==> src/rtl/reg_hilo_file.sv <==
// reg_hilo_file: architectural GPR file (32 x DATA_W) plus the HI/LO pair.
// WB writes commit on the rising clk edge. ID gets two combinational GPR
// read ports and EX gets the current HI/LO values.
// Optional feature: define REGFILE_WB_BYPASS_EN to forward same-cycle WB
// write data to the read outputs. Without it, reads return stored state only.
// rst is asynchronous and active-low. While it is low, all state clears and
// every read output is forced to zero.
module reg_hilo_file #(
    parameter int DATA_W = 32,
    parameter int ADDR_W = 5
) (
    input  logic              clk,
    input  logic              rst,
    input  logic              write_reg_en,
    input  logic [ADDR_W-1:0] write_reg_addr,
    input  logic [DATA_W-1:0] write_reg_data,
    input  logic              write_hilo_en,
    input  logic [DATA_W-1:0] write_hi_data,
    input  logic [DATA_W-1:0] write_lo_data,
    input  logic              read_en_1,
    input  logic [ADDR_W-1:0] read_addr_1,
    output logic [DATA_W-1:0] read_data_1,
    input  logic              read_en_2,
    input  logic [ADDR_W-1:0] read_addr_2,
    output logic [DATA_W-1:0] read_data_2,
    output logic [DATA_W-1:0] hi_data,
    output logic [DATA_W-1:0] lo_data
);

    localparam int DEPTH = 1 << ADDR_W;

    logic [DATA_W-1:0] gpr [DEPTH];
    logic [DATA_W-1:0] hi_q;
    logic [DATA_W-1:0] lo_q;

    // A GPR write to address 0 is dropped, so GPR[0] holds zero from reset onward.
    wire gpr_wr = write_reg_en && (write_reg_addr != '0);

    // GPR storage: clear everything on reset, then take one WB write per edge.
    always_ff @(posedge clk or negedge rst) begin
        if (!rst) begin
            // NOTE: the whole array is cleared on reset because software
            // expects every GPR to read 0 after reset. This rules out a plain
            // RAM macro; the array is built from flops.
            for (int i = 0; i < DEPTH; i++) begin
                gpr[i] <= '0;
            end
        end else if (gpr_wr) begin
            // NOTE: state is updated with non-blocking assignments, so every
            // reader in this time step sees the value from before the edge.
            gpr[write_reg_addr] <= write_reg_data;
        end
    end

    // HI/LO pair: both halves are always written together.
    always_ff @(posedge clk or negedge rst) begin
        if (!rst) begin
            hi_q <= '0;
            lo_q <= '0;
        end else if (write_hilo_en) begin
            hi_q <= write_hi_data;
            lo_q <= write_lo_data;
        end
    end

    // Shared read-port rule: reset and address 0 force zero, then bypass, then storage.
    function automatic logic [DATA_W-1:0] gpr_read(input logic              en,
                                                   input logic [ADDR_W-1:0] addr);
        logic [DATA_W-1:0] val;
        val = '0;
        if (rst && en && (addr != '0)) begin
            val = gpr[addr];
`ifdef REGFILE_WB_BYPASS_EN
            if (gpr_wr && (write_reg_addr == addr)) begin
                val = write_reg_data;
            end
`endif
        end
        return val;
    endfunction

    // Read port 1 (ID).
    always_comb begin
        read_data_1 = gpr_read(read_en_1, read_addr_1);
    end

    // Read port 2 (ID).
    always_comb begin
        read_data_2 = gpr_read(read_en_2, read_addr_2);
    end

    // HI/LO read port (EX): forced to zero in reset, with optional same-cycle forwarding.
    always_comb begin
        // NOTE: each output gets a default first, so no path through this
        // block can leave it unassigned and infer a latch.
        hi_data = '0;
        lo_data = '0;
        if (rst) begin
            hi_data = hi_q;
            lo_data = lo_q;
`ifdef REGFILE_WB_BYPASS_EN
            if (write_hilo_en) begin
                hi_data = write_hi_data;
                lo_data = write_lo_data;
            end
`endif
        end
    end

endmodule

==> config.mk <==
export PLATFORM = asap7
export DESIGN_NAME = reg_hilo_file
export DESIGN_NICKNAME = d
export VERILOG_FILES = /design/src/rtl/reg_hilo_file.sv
export SDC_FILE = /design/constraint.sdc
export NUM_CORES = 2
export LEC_CHECK = 0
export BUFFER_PORTS_ARGS = -buffer_cell BUFx2_ASAP7_75t_R
export CAP_MARGIN = 0
export CORE_MARGIN = 1.2
export CORE_UTILIZATION = 35
export CORNER = WC
export DETAILED_ROUTE_END_ITERATION = 7
export GPL_TIMING_DRIVEN = 0
export SETUP_SLACK_MARGIN = 2.0
export SKIP_CTS_REPAIR_TIMING = 1
export SYNTH_ARGS = -nofsm -noshare
export SYNTH_HDL_FRONTEND = slang
export SYNTH_SLANG_ARGS = --single-unit
==> constraint.sdc <==
# times in ps, capacitances in fF
create_clock -name clk -period 568 [get_ports clk]
set_clock_uncertainty 10 [all_clocks]
set_input_delay 28.4 -clock clk [delete_from_list [all_inputs] [get_ports clk]]
set_output_delay 28.4 -clock clk [all_outputs]
set_load 0.5 [all_outputs]
==> results.toml <==
[run_status]
outcome = "finished with violations"
violations = "setup timing"

[worst_setup_path]
critical_path.startpoint_type = "primary input"
crit_arrival_ps = 693
worst-setup-path-type = "primary input to output port"
critPathCaptureType = "output port"
critPathRequiredTime_ps = 530
crit_fanout = 66
reg2regPathDepth = 4

[finish]
synthToLayoutAreaGrowth_pct = 17.37
fillCellCount = 13610
antenna_cells = 0
stdcell_count = 10047
final_area_um2 = 1125
mostFrequentLayoutCells = "BUFx2 (1392), AO21x1 (1258), NOR2x1 (1144)"
layout_commonest_cell = "BUFx2"
final_nets = 9543
drive_gt1_share_pct = 31.88

[timing]
max_freq_ghz = 1.366
drv_slew = 0
setup_tns_ps = -11741
fin_crit_ps = 731.8
finalCritPeriodShare_pct = 128.8
hold_viol_final = 0
rsz0062_at_grt = "true"
setup_viol = 128
worst_slew_pin_slew_ps = 265.5
layout_setup_ws_ps = -163.8
slew_headroom_pct = 17.04

[synthesis]
ys_types = 28
netlist_instances = 7470
avgSynthCellArea_um2 = 0.1283
seq_area_frac_synth_pct = 41.78
synth_warnings = 1
syn_area_um2 = 958.1
synth_seq_cells = 1056

[routing]
wl_per_cell_um = 4.507
first_pass_iters = 6
drtIter0Drc = 3068
drc = 0
postRouteWirelength_um = 45280
viasPerCell = 8.992
final_antenna_net_count = 0
vias = 90341

[global_routing]
use_m2_pct = 31.93
grt_pass1_wl_um = 56490
overflow = 0
track_usage_pct = 16.67
use_m4_pct = 12.29
globalRoutem3Util_pct = 31.29
grt-busiest-layer = "M2"
grt_max_degree = 69
grt_pass1_vias = 68739

[placement]
gp_congestion = 0.7195
dp_hpwl_um = 33810
dp.cells = 9360
portBuffers = 237
post-place-ws_ps = -146.8
post_dp_cell_area_um2 = 1046

[floorplan]
fp.dieW_um = 54.72
io-pin-count = 245
die-area_um2 = 2994
num_rows = 193
start_util_pct = 35.18
core_um2 = 2724
die_y_um = 54.72

[power]
power_w = 0.006198
peakVddDrop_mv = 3.525
p_leak_nw = 10390
powerDensity_nw_per_um2 = 5511

[clock_tree]
clock_latency_ps = 142
htreeDepth = 2
cts.sinks = 1056
path_clk_slew_ps = 25
cts_tree = "built"
cts_buffer_depth = 3
cts_made_buffers = 61
root_buffer = "BUFx16f"

[run]
drv_cap = 0

[hold_path]
min_path_cells = 4
hp-class = "primary input to register"
-- worst max-delay path, stage by stage --
cell     delay, ps
BUFx10          27
BUFx8           35
BUFx2           32
BUFx8           37
BUFx2           37
BUFx24          42
BUFx24          44
BUFx24          76
AND3x2          66
BUFx2           62
OA211x2         86
BUFx3           33
-- cell type report --
class	instances	area [um2]	share of cell area [%]
Buffer	718	55.54	4.938
Clock buffer	79	28.68	2.550
Clock inverter	24	2.304	0.2048
Inverter	722	31.80	2.828
Multi-Input combinational cell	4946	470.7	41.86
Sequential cell	1056	400.3	35.60
Tap cell	581	16.94	1.507
Tie cell	1056	46.19	4.107
Timing Repair Buffer	865	72.08	6.410
-- per-stage QoR --
stage / hold slack (ps) / utilization [%]
finish: 2.720 / 41.29
CTS: -135.4 / 39.54
detailed placement: 41.65 / 38.40
global route: 0.1508 / 41.29
global placement: 53.42 / 38.13
floorplan: -9.848 / -
-- state kept, by name (all words and copies together) (netlist names) --
signal,flops
gpr,992
lo_q,32
hi_q,32
-- cells in the mapped netlist (all sizes together) --
library cell / number / area [um2]
TIEHI: 1 / 0.04374
AO32: 3 / 0.3499
NOR2: 1144 / 100.1
OR2: 24 / 2.100
OR4: 106 / 10.82
AND4: 15 / 1.531
OR3: 92 / 8.048
INV: 722 / 31.65
NAND2: 856 / 74.88
OA21: 220 / 22.45
AND3: 67 / 5.861
AND2: 132 / 11.55
AO21: 1280 / 112.0
DFFASRHQN: 1056 / 400.3
AOI211: 3 / 0.5249
AO221: 53 / 7.727
OA211: 876 / 102.2
OAI21: 45 / 5.249
OR5: 23 / 2.683
AOI22: 6 / 0.8748
OAI22: 1 / 0.1458
BUF: 745 / 57.11
-- path summary, 6_finish.rpt --
check | start | end | slack, ps
setup reg to reg | gpr[4]$_DFFE_PN0P_ | gpr[4]$_DFFE_PN0P_ | 291
hold / removal | write_reg_data[4] | gpr[612]$_DFFE_PN0P_ | 3
max in group asynchronous | rst | gpr[138]$_DFFE_PN0P_ | 105
min in group asynchronous | rst | gpr[975]$_DFFE_PN0P_ | 13
setup / recovery | rst | read_data_2[14] | -164
hold reg to reg | gpr[761]$_DFFE_PN0P_ | gpr[761]$_DFFE_PN0P_ | 103
-- routing by layer --
| layer | wire (um) | up-vias |
|---|---|---|
| M1 | - | 27791 |
| M2 | 12650 | 49757 |
| M3 | 20170 | 10863 |
| M4 | 9142 | 1715 |
| M5 | 2791 | 178 |
| M6 | 355 | 37 |
| M7 | 168 | - |
-- cells by family after synthesis --
| group | after synthesis | share of synthesized area [%] |
|---|---|---|
| buf+inv | 1467 | 9.264 |
| simple gates | 2459 | 22.71 |
| compound gates | 2487 | 26.25 |
| other cells | 1 | 0.004565 |
| flops | 1056 | 41.78 |
-- power breakdown --
part	internal (W)	switching, W
combinational	0.00106	0.000953
clock	0.000911	0.000667
sequential	0.00213	0.000471
(Power assumes the default switching activity.)
